===== src/rtl/ps2_keycode_if.sv =====
// Keycode bus from the PS/2 receiver to its consumers.
// The receiver drives it through master; readers use slave.
interface ps2_keycode_if;
  logic [15:0] keycode;
  logic        key_valid;
  logic        key_release;
  logic        frame_err;

  modport master (
    output keycode,
    output key_valid,
    output key_release,
    output frame_err
  );

  modport slave (
    input keycode,
    input key_valid,
    input key_release,
    input frame_err
  );
endinterface


===== src/rtl/ps2_keycode_rx.sv =====
// PS/2 device-to-host frame receiver producing {prev, last} keycode.
// Oversamples raw pins on clk; never drives the PS/2 lines.
module ps2_keycode_rx #(
  parameter int FILTER_LEN     = 8,
  parameter int TIMEOUT_CYCLES = 50000
) (
  input  logic          clk,
  input  logic          rst_n,
  input  logic          ps2_clk,
  input  logic          ps2_data,
  ps2_keycode_if.master kif
);

  localparam int FW = $clog2(FILTER_LEN + 1);
  localparam int TW = $clog2(TIMEOUT_CYCLES + 1);

  typedef enum logic [1:0] {
    IDLE,
    DATA,
    PARITY,
    STOP
  } state_t;

  logic          clk_s1, clk_s2;
  logic          dat_s1, dat_s2;
  logic [FW-1:0] flt_cnt;
  logic          filt_clk;
  logic          flip;
  logic          fall;

  state_t        state_q, state_d;
  logic [2:0]    bit_cnt, bit_cnt_d;
  logic [7:0]    sr, sr_d;
  logic          par, par_d;
  logic [TW-1:0] to_cnt, to_d;
  logic [15:0]   kc_q, kc_d;
  logic          kv_q, kv_d;
  logic          kr_q, kr_d;
  logic          fe_q, fe_d;
  logic          to_hit;

  always_ff @(posedge clk) begin
    if (!rst_n) begin
      clk_s1 <= 1'b1;
      clk_s2 <= 1'b1;
      dat_s1 <= 1'b1;
      dat_s2 <= 1'b1;
    end else begin
      clk_s1 <= ps2_clk;
      clk_s2 <= clk_s1;
      dat_s1 <= ps2_data;
      dat_s2 <= dat_s1;
    end
  end

  // filt_clk flips on the FILTER_LEN-th consecutive differing sample
  assign flip = (clk_s2 != filt_clk) &&
                (flt_cnt == FW'(FILTER_LEN - 1));
  assign fall = flip && filt_clk;

  always_ff @(posedge clk) begin
    if (!rst_n) begin
      flt_cnt  <= '0;
      filt_clk <= 1'b1;
    end else if (clk_s2 == filt_clk) begin
      flt_cnt  <= '0;
    end else if (flip) begin
      flt_cnt  <= '0;
      filt_clk <= clk_s2;
    end else begin
      flt_cnt  <= flt_cnt + FW'(1);
    end
  end

  assign to_hit = (state_q != IDLE) &&
                  (to_cnt == TW'(TIMEOUT_CYCLES - 1));

  always_comb begin
    state_d   = state_q;
    bit_cnt_d = bit_cnt;
    sr_d      = sr;
    par_d     = par;
    to_d      = to_cnt;
    kc_d      = kc_q;
    kv_d      = 1'b0;
    kr_d      = 1'b0;
    fe_d      = 1'b0;
    if (state_q != IDLE) begin
      to_d = fall ? '0 : to_cnt + TW'(1);
    end
    // timeout beats a fall arriving in the same cycle
    if (to_hit) begin
      state_d = IDLE;
      fe_d    = 1'b1;
      to_d    = '0;
    end else if (fall) begin
      unique case (state_q)
        IDLE: begin
          if (dat_s2) begin
            fe_d = 1'b1;
          end else begin
            state_d   = DATA;
            bit_cnt_d = '0;
            to_d      = '0;
          end
        end
        DATA: begin
          sr_d      = {dat_s2, sr[7:1]};
          bit_cnt_d = bit_cnt + 3'd1;
          if (bit_cnt == 3'd7) state_d = PARITY;
        end
        PARITY: begin
          par_d   = dat_s2;
          state_d = STOP;
        end
        STOP: begin
          if (dat_s2 && (^{sr, par})) begin
            kc_d = {kc_q[7:0], sr};
            kv_d = 1'b1;
            kr_d = (kc_q[7:0] == 8'hF0);
          end else begin
            fe_d = 1'b1;
          end
          state_d = IDLE;
          to_d    = '0;
        end
        default: state_d = IDLE;
      endcase
    end
  end

  always_ff @(posedge clk) begin
    if (!rst_n) begin
      state_q <= IDLE;
      bit_cnt <= '0;
      sr      <= '0;
      par     <= 1'b0;
      to_cnt  <= '0;
      kc_q    <= '0;
      kv_q    <= 1'b0;
      kr_q    <= 1'b0;
      fe_q    <= 1'b0;
    end else begin
      state_q <= state_d;
      bit_cnt <= bit_cnt_d;
      sr      <= sr_d;
      par     <= par_d;
      to_cnt  <= to_d;
      kc_q    <= kc_d;
      kv_q    <= kv_d;
      kr_q    <= kr_d;
      fe_q    <= fe_d;
    end
  end

  assign kif.keycode     = kc_q;
  assign kif.key_valid   = kv_q;
  assign kif.key_release = kr_q;
  assign kif.frame_err   = fe_q;

endmodule

===== src/flat_wrapper.sv =====
// flat-port wrapper written by rule: the top's interface ports become plain ports
module ps2_keycode_rx_flat 
#(
  parameter int FILTER_LEN     = 8,
  parameter int TIMEOUT_CYCLES = 50000
)
  (clk, rst_n, ps2_clk, ps2_data, kif_keycode, kif_key_valid, kif_key_release, kif_frame_err);
  ps2_keycode_if kif_i ();
  input  logic clk;
  input  logic rst_n;
  input  logic ps2_clk;
  input  logic ps2_data;
  output wire logic [$bits(kif_i.keycode)-1:0] kif_keycode;
  output wire logic [$bits(kif_i.key_valid)-1:0] kif_key_valid;
  output wire logic [$bits(kif_i.key_release)-1:0] kif_key_release;
  output wire logic [$bits(kif_i.frame_err)-1:0] kif_frame_err;
  assign kif_keycode = kif_i.keycode;
  assign kif_key_valid = kif_i.key_valid;
  assign kif_key_release = kif_i.key_release;
  assign kif_frame_err = kif_i.frame_err;
  ps2_keycode_rx #(.FILTER_LEN(FILTER_LEN), .TIMEOUT_CYCLES(TIMEOUT_CYCLES)) u_core (.clk(clk), .rst_n(rst_n), .ps2_clk(ps2_clk), .ps2_data(ps2_data), .kif(kif_i));
endmodule

===== config.mk =====
export PLATFORM = asap7
export DESIGN_NAME = ps2_keycode_rx_flat
export DESIGN_NICKNAME = d
export VERILOG_FILES = /design/src/rtl/ps2_keycode_if.sv /design/src/rtl/ps2_keycode_rx.sv /design/src/flat_wrapper.sv
export SDC_FILE = /design/constraint.sdc
export NUM_CORES = 1
export LEC_CHECK = 0
export BUFFER_PORTS_ARGS = -buffer_cell BUFx2_ASAP7_75t_R
export CAP_MARGIN = 30
export CORE_MARGIN = 1
export CORE_UTILIZATION = 60
export CORNER = TC
export CTS_BUF_LIST = BUFx8_ASAP7_75t_R BUFx16f_ASAP7_75t_R
export DETAILED_ROUTE_END_ITERATION = 8
export GPL_ROUTABILITY_DRIVEN = 1
export GPL_TIMING_DRIVEN = 1
export PLACE_DENSITY = 0.81
export SLEW_MARGIN = 10
export SYNTH_ARGS = -nofsm -noshare
export SYNTH_HDL_FRONTEND = slang
export SYNTH_SLANG_ARGS = --single-unit

===== constraint.sdc =====
# times in ps, capacitances in fF
create_clock -name clk -period 380 [get_ports clk]
set_clock_uncertainty 10 [all_clocks]
set_input_delay 19 -clock clk [delete_from_list [all_inputs] [get_ports clk]]
set_output_delay 19 -clock clk [all_outputs]
set_load 1 [all_outputs]

== Word-level counts from Yosys, hierarchy flattened ==
Cells that the tools add are included.
Widths: inputs -> output; s select.

* Equal/unequal tests: 11
* Div/mod/pow operators: 0
* Add/subtract/negate cells: 3
* Multiplexer cells: 16
* Reductions and logical operators: 18
* Bitwise logic cells: 6
* Shifts and indexed selects: 0
* Multiply operators: 0
* Order comparisons: 0

{| class="wikitable"
|+ Operators by type and width
! cell !! count
|-
| $mux 16 || 4
|-
| $pmux 16 s2 || 1
|-
| $add 16x1->16 const B || 1
|-
| $eq 16x16->1 const B || 1
|-
| $reduce_and 3->1 || 3
|-
| $reduce_xor 9->1 || 1
|-
| $eq 8x8->1 const B || 1
|-
| $pmux 2 s4 || 1
|-
| $reduce_and 4->1 || 2
|-
| $not 1->1 || 6
|-
| $pmux 3 s2 || 1
|-
| $mux 1 || 5
|-
| $reduce_or 5->1 || 1
|-
| $add 4x1->4 const B || 1
|-
| $eq 2x2->1 const B || 2
|-
| $eq 4x3->1 const B || 1
|-
| $logic_and 1x1->1 || 4
|-
| $mux 2 || 2
|-
| $reduce_bool 2->1 || 2
|-
| $reduce_or 4->1 || 1
|-
| $add 3x1->3 const B || 1
|-
| $eq 3x3->1 const B || 1
|-
| $mux 3 || 1
|-
| $reduce_or 3->1 || 1
|-
| other kinds (9) || 9
|}

* Bits in read-only memories: 0
* Memories kept: 0
* Logic and storage cells: 69
* Bits in latches: 0
* Memory bits (writable): 0
* Register bits: 58

== Depth between registers and ports, before layout ==
Gate-level depths: netlist of run 1.

* Depth after elaboration: 8
* Depth in mapped cells: 10

== Worst setup path after synthesis of run 1 ==
OpenSTA, ideal clock, no wires.

* Path kind: reg-to-reg
* From: register u_core.to_cnt[1]
* To: register u_core.sr[5]
* Clock period less this slack: 350.9 ps
* Stages on the path, launching flop included: 10
* Arrival time: 320.8 ps
* Setup slack: 29.1 ps
* Setup time: 20.1 ps
* Data required time: 349.9 ps
* Path through: DFFHQNx1 -> OR4x1 -> OR3x1 -> OR5x2 -> AND2x2 -> AND3x2 -> BUFx6f -> BUFx12f -> NAND2x1 -> OA211x2

* Longest elaborated chain between the ends: 4

{| class="wikitable"
|+ RTL lines
! item !! RTL line !! source
|-
| from (decl) || ps2_keycode_rx.sv:35 || <nowiki>logic [TW-1:0] to_cnt, to_d;</nowiki>
|-
| from (signal assigned) || ps2_keycode_rx.sv:148 || <nowiki>to_cnt <= to_d;</nowiki>
|-
| $eq 16x16->1 || ps2_keycode_rx.sv:76 || <nowiki>(to_cnt == TW'(TIMEOUT_CYCLES - 1));</nowiki>
|-
| $logic_and 1x1->1 || ps2_keycode_rx.sv:75 || <nowiki>assign to_hit = (state_q != IDLE) &&</nowiki>
|-
| $not 1->1 (no source line) || n/a ||
|-
| $reduce_and 3->1 (no source line) || n/a ||
|-
| to (signal assigned) || ps2_keycode_rx.sv:146 || <nowiki>sr <= sr_d;</nowiki>
|-
| to (decl) || ps2_keycode_rx.sv:33 || <nowiki>logic [7:0] sr, sr_d;</nowiki>
|}

Every way passes these cells.
A chain may end at the register's enable or synchronous reset.

== Final worst setup path of run 1 ==
* From: register u_core.to_cnt[3]
* To: register u_core.sr[0]

The elaborated chain is that of the path after synthesis.

==> results.md, run 1 <==
- WHS: 7.40 ps
- Seq cells post-synth: 58
- Drt via density: 6.33
- CP Class: flip-flop to flip-flop
- Dominant synthesized flop cell: DFFHQNx1
- Power density cells: between 8000 and 9000 mW/mm2
- Gate Count Post-Synth: 301
- Diodes inserted: 0
- Slew Viols, Final: 0
- Clock tree buffer depth: 2
- Initial drt markers: just over 40
- Final Hold Viols: 0
- RD Place Congestion: between 0.5 and 0.6
- Worst-path cell chain: OR4x1, OR3x1, OR5x2, BUFx3, AND2x2, AND3x2, NAND2x1, OA211x2
- DR vias: 2524
- Non-filler cells in the finished layout: 399
- Worst hold path type: input port to flip-flop
- R2R setup slack: 26 ps
- Routed length per instance: 1.44 um
- Largest net degree at the start of global routing: 42
- Crit path required time: 410 ps
- Worst rel slew slack: 57.0%
- Max Fanout on Critical Path: 16
- Worst-skew pair later-pin latency: 52 ps
- Nets@finish: 340
- Setup violations, final: 0
- Drt total wl: 576 um
- Setup Slack @ Placement: 24.0 ps
- Vias in the first global route: 2325
- Pleak: 45.7 nW
- Gr ovfl total: 0
- Post-Syn Area per Cell: 0.130 um2
- Post-CTS Repair Setup Buffers: 0
- CP peak stage delay: 59 ps
- TritonCTS clock tree: built
- Total power: approximately 360 uW
- Initial core utilization: 62.1%
- IO buf count: 22
- Area growth syn-to-layout: 14.1%
- Routed Antenna Nets: 0
- Peak Freq: roughly 2800 MHz
- Fin crit period: about 350 ps
- Synth warn: 1
- Critical path capture point type: flip-flop
- VDD IR max: roughly 2200 uV
- DP Area: 42.1 um2
- Synthesized area: roughly 39 um2
- Netlist cell types: 29
- Fillcell total: 342
- Die span in y: 10.1 um
- Setup ws final: 25.9 ps
- RSZ-0062 raised after global routing: false
- Die ar.: 102 um2
- CTS clk-pin slew, worst paths: between 10 and 15 ps
- Post-placement cell count: 379
- Max Cap Viol: 0
- Share of layout cells above drive strength 1: 35.2%
- CP arrival: ~380 ps
- Crit path launch type: flip-flop
- GR Util All Layers: 7.51%
- TNS Setup: 0 ps
- Status: completed
- Post-synth net total: 305
- Delay-heaviest family, CP: simple AND/OR/NAND/NOR gates
- Final Cell Area: 44.7 um2
- Core area: about 63 um2
- Post-layout util: between 70% and 80%
- Slowest stage cell on the critical path: DFFHQNx1
- I/O pin cnt: 23
- DP HPWL: 407 um
- Clock Tree Root: BUFx8
- Die W: slightly above 10 um
- Clock sink count: 58
- Sum of buffers and inverters on the critical path: 1
- DRC Markers: 0
- Seq/Total Area, Yosys: 43.2%
- H-tree Lvls: 3
- Num CTS Buffers: 9
- Post_cts resized: 0
- Asr flop ratio synth: 0%
- Post-route clock period utilization: 93.2%
- First-pass GRT wire length: 975 um
- Num rows: 29
- Router iterations before antenna repair: 3
- Worst slew pin tran: between 100 and 150 ps
-- cell families after synthesis --
family	share of synthesized area, %
simple gates	26.3
buf+inv	9.28
flops	43.2
compound gates	16.3
xor+xnor	4.92
-- worst reg2reg max path: stages (launching register included) --
cell,delay (ps)
DFFHQNx1,59
OR4x1,48
OR3x1,31
OR5x2,56
BUFx3,26
AND2x2,23
AND3x2,40
NAND2x1,22
OA211x2,28
-- final cells by class --
| type | instances | area [um2] | share of cell area (%) |
|---|---|---|---|
| Clock buffer | 10 | 1.90 | 4.24 |
| Clock inverter | 6 | 0.365 | 0.816 |
| Inverter | 49 | 2.14 | 4.80 |
| Multi-Input combinational cell | 180 | 18.6 | 41.6 |
| Sequential cell | 58 | 16.9 | 37.9 |
| Tap cell | 58 | 1.69 | 3.79 |
| Timing Repair Buffer | 38 | 3.06 | 6.86 |
-- per-layer routing --
metal	up-vias	track usage, %	wire (um)
M1	1067	-	-
M2	1338	17.0	246
M3	95	14.1	275
M4	24	2.39	35
M5	0	3.34	18
M6	0	0	0
M7	-	0	0
-- power by group --
part	internal [mW]	switching, mW
clock network	0.102	0.0720
logic	0.00211	0.00384
registers	0.182	0.000613
-- registers in the layout (all words and copies together), names as in the netlist --
register / flops
u_core.kif.key_valid: 1
u_core.flt_cnt: 4
u_core.bit_cnt: 3
u_core.to_cnt: 16
u_core.dat_s1: 1
u_core.kif.frame_err: 1
u_core.state_q: 2
u_core.kif.keycode: 16
u_core.par: 1
u_core.kif.key_release: 1
u_core.dat_s2: 1
u_core.sr: 8
u_core.filt_clk: 1
u_core.clk_s2: 1
u_core.clk_s1: 1
-- cell usage in the layout (no fill, tap or decap), types with 10 or more instances in the layout --
cell / synthesis / routed
OA21x2: 15 / 15
BUFx3: 1 / 10
BUFx2: 8 / 26
INVx1: 49 / 51
NOR2x1: 12 / 12
OA211x2: 28 / 28
AND3x1: 21 / 21
OR3x1: 17 / 17
DFFHQNx1: 58 / 58
NAND2x1: 36 / 36
-- cell usage after synthesis, types with 4 or more instances --
cell | instances | area, um2
DFFHQNx1 | 58 | 16.9
INVx1 | 49 | 2.14
NAND2x1 | 36 | 3.15
OA211x2 | 28 | 3.27
AND3x1 | 21 | 1.84
OR3x1 | 17 | 1.49
OA21x2 | 15 | 1.53
NOR2x1 | 12 | 1.05
BUFx2 | 8 | 0.583
AND2x2 | 7 | 0.612
XNOR2x2 | 7 | 1.12
AOI21x1 | 5 | 0.583
XOR2x2 | 5 | 0.802
AND4x1 | 4 | 0.408
AO21x1 | 4 | 0.350
OR4x1 | 4 | 0.408
-- worst paths after layout --
path / start / endpoint / cells past startpoint
worst max-delay path: u_core.to_cnt[3] / u_core.sr[0] / 8
worst min-delay path: ps2_data / u_core.dat_s1 / 5
worst max register to register: u_core.to_cnt[3] / u_core.sr[0] / 8
worst min register to register: u_core.clk_s1 / u_core.clk_s2 / 1
-- what timing repair did --
| action | CTS | global route |
|---|---|---|
| hold buffers | 4 | 0 |
| endpoints found under the hold margin | 2 | 0 |
| setup endpoints to repair | 0 | 0 |
Note: power is estimated with default switching activity, not from simulation.
==> run 2, diff against run 1 <==
- BUFFER_PORTS_ARGS: -buffer_cell BUFx2_ASAP7_75t_R -> not set
- DONT_BUFFER_PORTS: not set -> 1
- PLACE_DENSITY: 0.81 -> 0.78
==> results.md, run 2 (synthesis gave the netlist of run 1 again) <==
- Routed length per instance: 1.51 um (was 1.44 um)
- Most common cell after layout, fill and taps aside: DFFHQNx1 (unchanged)
- GR Util All Layers: 7.30% (was 7.51%)
- Core area: 63.0 um2 (unchanged)
- Drt via density: 6.51 (was 6.33)
- Final Cell Area: 42.7 um2 (was 44.7 um2)
- Worst slew pin tran: 132 ps (was 138 ps)
- Nets@finish: 314 (was 340)
- Post-route clock period utilization: 94.1% (was 93.2%)
- Worst rel slew slack: 58.7% (was 57.0%)
- Flop pwr share: 49.5% (was 50.3%)
- Initial core utilization: 62.1% (unchanged)
- Final Hold Viols: 0 (unchanged)
- DRC Markers: 0 (unchanged)
- Num CTS Buffers: 9 (unchanged)
- Post-placement cell count: 350 (was 379)
- Fin crit period: 358 ps (was 354 ps)
- Slew Viols, Final: 0 (unchanged)
- Peak Freq: 2800 MHz (was 2820 MHz)
- DP Area: 39.8 um2 (was 42.1 um2)
- TritonCTS clock tree: built (unchanged)
- Clock Tree Root: BUFx8 (unchanged)
- Router iterations before antenna repair: 4 (was 3)
- DR vias: 2430 (was 2524)
- Worst R2R End: u_core.kif.keycode[3] (was u_core.sr[0])
- RSZ-0062 raised after global routing: false (unchanged)
- Area growth syn-to-layout: 9.16% (was 14.1%)
- Worst-skew pair later-pin latency: 51 ps (was 52 ps)
- Worst-path cell chain: OR4x1, OR3x1, OR5x2, NAND2x1, NOR3x2, BUFx6f, NAND2x1, OA211x2 (was OR4x1, OR3x1, OR5x2, BUFx3, AND2x2, AND3x2, NAND2x1, OA211x2)
- Initial drt markers: 67 (was 41)
- Pleak: 41.8 nW (was 45.7 nW)
- RD Place Congestion: 0.523 (was 0.512)
- Die W: 10.1 um (unchanged)
- Sw Ratio: 20.3% (was 21.1%)
- FF/Latch Area: 16.9 um2 (unchanged)
- Worst hold path type: input port to flip-flop (unchanged)
- Slowest stage cell on the critical path: OR5x2 (was DFFHQNx1)
- Max Fanout on Critical Path: 33 (was 16)
- CP peak stage delay: 65 ps (was 59 ps)
- WHS Path Cells: 5 (unchanged)
- Num rows: 29 (unchanged)
- I/O pin cnt: 23 (unchanged)
- Int Pwr: 295 uW (was 287 uW)
- CTS clk-pin slew, worst paths: 14 ps (about the same)
- Psw: 75.0 uW (was 76.5 uW)
- Status: completed (unchanged)
- Comb power frac: 1.6% (about the same)
- Vias in the first global route: 2272 (was 2325)
- CP Class: flip-flop to flip-flop (unchanged)
- CP arrival: 387 ps (was 384 ps)
- CP Capture Point: u_core.kif.keycode[3] (was u_core.sr[0])
- VDD IR max: 2330 uV (was 2200 uV)
- Clock power share: 49.0% (was 48.0%)
- Most frequent CP cell: NAND2x1
- R2R setup slack: 22 ps (was 26 ps)
- Crit path required time: 409 ps (was 410 ps)
- Drt total wl: 565 um (was 576 um)
- TNS Setup: 0 ps (unchanged)
- Routed M4 length: 37 um (was 35 um)
- Gr ovfl total: 0 (unchanged)
- Die ar.: 102 um2 (unchanged)
- Power density cells: 8650 mW/mm2 (was 8130 mW/mm2)
- Die span in y: 10.1 um (unchanged)
- Setup crit start: u_core.to_cnt[3] (unchanged)
- First-pass GRT wire length: 956 um (was 975 um)
- Largest net degree at the start of global routing: 42 (unchanged)
- M3 WL: 281 um (was 275 um)
- Post-layout util: 67.8% (was 70.9%)
- Post-CTS Repair Setup Buffers: 0 (unchanged)
- Critical path capture point type: flip-flop (unchanged)
- Share of layout cells above drive strength 1: 30.2% (was 35.2%)
- Fillcell total: 314 (was 342)
- R2r startpoint: u_core.to_cnt[3] (unchanged)
- Non-filler cells in the finished layout: 373 (was 399)
- Clock tree buffer depth: 2 (unchanged)
- CTS Hold Bufs: 7 (was 4)
- Max Cap Viol: 0 (unchanged)
- IO buf count: 0 (was 22)
- Multi-input gate area: 18.6 um2 (unchanged)
- Clock sink count: 58 (unchanged)
- Setup violations, final: 0 (unchanged)
- Crit path launch type: flip-flop (unchanged)
- Post_cts resized: 0 (unchanged)
- M2 Wirelength: 222 um (was 246 um)
- Diodes inserted: 0 (unchanged)
- DP HPWL: 388 um (was 407 um)
- Commonest non-fill, non-tap cells in the layout: DFFHQNx1 (58), INVx1 (50), NAND2x1 (36) (was DFFHQNx1 (58), INVx1 (51), NAND2x1 (36))
- Routed Antenna Nets: 0 (unchanged)
- Worst Reg-to-Reg Cells: 8 (unchanged)
- H-tree Lvls: 3 (unchanged)
## run 2: worst min-delay path by stage
| stage | start | slack (ps) | endpoint |
|---|---|---|---|
| detailed placement | rst_n | 8 | u_core.filt_clk |
| floorplan | ps2_clk | 10 | u_core.clk_s1 |
| CTS | ps2_data | 5 | u_core.dat_s1 |
| finish | ps2_data | 6 | u_core.dat_s1 |
| global placement | rst_n | 8 | u_core.filt_clk |
| global route | ps2_clk | 5 | u_core.clk_s1 |
## run 2: per-layer routing
layer | share of wire [%] | GRT usage, % | vias up
M7 | 0 | 0 | -
M6 | 0 | 0 | 0
M5 | 4.1 | 2.41 | 0
M4 | 6.5 | 2.60 | 25
M3 | 50 | 15.1 | 90
M2 | 39 | 15.3 | 1300
M1 | - | - | 1015
## run 2: cell type report
cell class,instances,area share (%)
multi-input cells,180,43.5
flip-flops and latches,58,39.6
inverters,49,5.02
clock buffers,11,4.85
well taps,58,3.96
repair buffers,12,2.35
clock inverters,5,0.717
## run 2: critical path, delay by kind of cell (launching register included)
family / cells / cell delay (ps)
flip-flops: 1 / 59
buffers and inverters: 1 / 33
AO/OA/AOI/OAI: 1 / 29
AND/OR/NAND/NOR: 6 / 209
## run 2: metrics by stage
| step | hold WS, ps | worst slack, ps | power [mW] |
|---|---|---|---|
| 3_5_place_dp | 7.91 | 21.1 | 0.191 |
| 6_report | 5.77 | 22.3 | 0.370 |
| 3_3_place_gp | 7.55 | 28.8 | 0.191 |
| 4_1_cts | 5.24 | 22.6 | 0.371 |
| 2_1_floorplan | 10.3 | 29.1 | 0.193 |
| 5_1_grt | 4.56 | 14.7 | 0.377 |
## run 2: power by group through the flow
stage / logic (mW) / clock network [mW] / registers [mW]
after CTS: 0.00574 / 0.182 / 0.183
final: 0.00575 / 0.181 / 0.183
after global placement: 0.00278 / 0 / 0.188
after floorplan: 0.00490 / 0 / 0.188
after global routing: 0.00601 / 0.188 / 0.183
after detailed placement: 0.00282 / 0 / 0.188
==> run 3, diff against run 2 <==
==> constraint.sdc (replaced) <==
# times in ps, capacitances in fF
create_clock -name clk -period 380 [get_ports clk]
set_clock_uncertainty 10 [all_clocks]
set_input_delay 38 -clock clk [delete_from_list [all_inputs] [get_ports clk]]
set_output_delay 38 -clock clk [all_outputs]
set_load 1 [all_outputs]
==> results.md, run 3 (synthesis gave the netlist of run 1 again) <==
- DRC Markers: 0 (unchanged)
- Clock sink count: 58 (unchanged)
- Worst hold path type: input port to flip-flop (unchanged)
- Routed Antenna Nets: 0 (unchanged)
- Crit path launch type: flip-flop (unchanged)
- Slew Viols, Final: 0 (unchanged)
- Diodes inserted: 0 (unchanged)
- Routed length per instance: 1.53 um (was 1.51 um)
- Max Fanout on Critical Path: 33 (unchanged)
- TNS Setup: 0 ps (unchanged)
- VDD IR max: 2320 uV (was 2330 uV)
- DP HPWL: 388 um (unchanged)
- IO buf count: 0 (unchanged)
- I/O pin cnt: 23 (unchanged)
- FF/Latch Area: 16.9 um2 (unchanged)
- RD Place Congestion: 0.523 (unchanged)
- Fin crit period: 359 ps (was 358 ps)
- Slowest stage cell on the critical path: OR5x2 (unchanged)
- Drt total wl: 570 um (was 565 um)
- Power density cells: 8660 mW/mm2 (was 8650 mW/mm2)
- Router iterations before antenna repair: 4 (unchanged)
- Share of layout cells above drive strength 1: 29.9% (was 30.2%)
- Multi-input gate area: 18.6 um2 (unchanged)
- RSZ-0062 raised after global routing: false (unchanged)
- Die ar.: 102 um2 (unchanged)
- CP Class: flip-flop to flip-flop (unchanged)
- Num rows: 29 (unchanged)
- Peak Freq: 2790 MHz (was 2800 MHz)
- CTS clk-pin slew, worst paths: 14 ps (about the same)
- CP arrival: 388 ps (was 387 ps)
- Status: completed (unchanged)
- TritonCTS clock tree: built (unchanged)
- Worst Hold Launch: rst_n (was ps2_data)
- Most frequent CP cell: NAND2x1 (unchanged)
- Most common cell after layout, fill and taps aside: DFFHQNx1 (unchanged)
- Hold Path End: u_core.to_cnt[7] (was u_core.dat_s1)
- Core area: 63.0 um2 (unchanged)
- Max Cap Viol: 0 (unchanged)
- DR vias: 2452 (was 2430)
- Die span in y: 10.1 um (unchanged)
- Worst rel slew slack: 61.6% (was 58.7%)
- Die W: 10.1 um (unchanged)
- Vias in the first global route: 2269 (was 2272)
- H-tree Lvls: 3 (unchanged)
- Gr ovfl total: 0 (unchanged)
- WHS Path Cells: 2 (was 5)
- First-pass GRT wire length: 960 um (was 956 um)
- Pleak: 41.7 nW (was 41.8 nW)
- CP peak stage delay: 65 ps (about the same)
- Critical path capture point type: flip-flop (unchanged)
- Initial core utilization: 62.1% (unchanged)
- R2r startpoint: u_core.to_cnt[3] (unchanged)
- Crit path required time: 409 ps (about the same)
- Worst Reg-to-Reg Cells: 8 (unchanged)
- Drt via density: 6.59 (was 6.51)
- Commonest non-fill, non-tap cells in the layout: DFFHQNx1 (58), INVx1 (50), NAND2x1 (36) (unchanged)
- Fillcell total: 315 (was 314)
- Post-route clock period utilization: 94.5% (was 94.1%)
- R2R setup slack: 21 ps (was 22 ps)
- GR Util All Layers: 7.35% (was 7.30%)
- Largest net degree at the start of global routing: 39 (was 42)
- Final Hold Viols: 0 (unchanged)
- Initial drt markers: 55 (was 67)
- Nets@finish: 313 (was 314)
- Clock tree buffer depth: 2 (unchanged)
- Worst slew pin tran: 123 ps (was 132 ps)
- Setup violations, final: 0 (unchanged)
- Clock Tree Root: BUFx8 (unchanged)
- WHS: 5.81 ps (was 5.77 ps)
- Worst-path cell chain: OR4x1, OR3x1, OR5x2, NAND2x1, NOR3x2, BUFx6f, NAND2x1, OA211x2 (unchanged)
- Worst-skew pair later-pin latency: 52 ps (was 51 ps)
- Num CTS Buffers: 9 (unchanged)
- Post-CTS Repair Setup Buffers: 0 (unchanged)
- Worst R2R End: u_core.kif.keycode[3] (unchanged)
- Area growth syn-to-layout: 8.98% (was 9.16%)
==> run 3: cell types whose count changed in the layout (fill, tap and decap cells not counted) <==
cell,delta
BUFx2,-1
==> run 3: area by class of cell <==
cell class	count	share of cell area, %
well taps	58	3.97
clock buffers	11	4.85
repair buffers	11	2.19
clock inverters	5	0.718
flip-flops and latches	58	39.7
inverters	49	5.03
multi-input cells	180	43.6
==> run 3: metrics by stage <==
step / instance area, um2 / worst slack [ps] / power (mW) / util [%] / std cells
4_1_cts: 42.6 / 22.7 / 0.370 / 67.7 / 372
2_1_floorplan: 39.1 / 29.1 / 0.193 / - / 301
3_5_place_dp: 39.8 / 21.1 / 0.191 / 63.2 / 350
6_report: 42.6 / 21.0 / 0.369 / 67.7 / 372
5_1_grt: 42.6 / 14.8 / 0.376 / 67.7 / 372
3_3_place_gp: 39.8 / 28.8 / 0.191 / 63.2 / 350
==> run 3: layer usage <==
| layer | vias up | share of wire (%) | routed length, um | global-route usage (%) |
|---|---|---|---|---|
| M1 | 1013 | - | - | - |
| M2 | 1327 | 39 | 224 | 15.3 |
| M3 | 88 | 50 | 285 | 15.3 |
| M4 | 24 | 6.5 | 37 | 2.60 |
| M5 | 0 | 4.0 | 23 | 2.54 |
| M6 | 0 | 0 | 0 | 0 |
| M7 | - | 0 | 0 | 0 |
==> run 3: critical path, delay by kind of cell, from the launching register on <==
kind                   cells  cell delay (ps)
and+or+nand+nor            6              210
DFF                        1               59
buffers and inverters      1               33
AOI/OAI and AO/OA          1               29
==> run 3: worst max path at each step <==
stage,from,end,slack (ps),depth (start not counted)
after floorplan,u_core.to_cnt[1],u_core.sr[5],29,9
after global placement,u_core.to_cnt[3],u_core.kif.keycode[9],29,8
after detailed placement,u_core.to_cnt[3],u_core.kif.keycode[3],21,8
after CTS,u_core.to_cnt[3],u_core.kif.keycode[3],23,8
after global routing,u_core.to_cnt[3],u_core.kif.keycode[3],15,8
final,u_core.to_cnt[3],u_core.kif.keycode[3],21,8
==> run 3: power by group <==
| part | switching, mW | internal (mW) | total, mW | leakage [nW] |
|---|---|---|---|---|
| clock network | 0.0704 | 0.110 | 0.181 | 3.18 |
| registers | 0.000704 | 0.182 | 0.183 | 12.7 |
| logic | 0.00359 | 0.00190 | 0.00552 | 25.8 |
==> run 3: what timing repair did <==
item,4_1_cts,5_1_grt
hold endpoints to repair,40,0
gates resized for setup,0,0
hold buffers,6,0
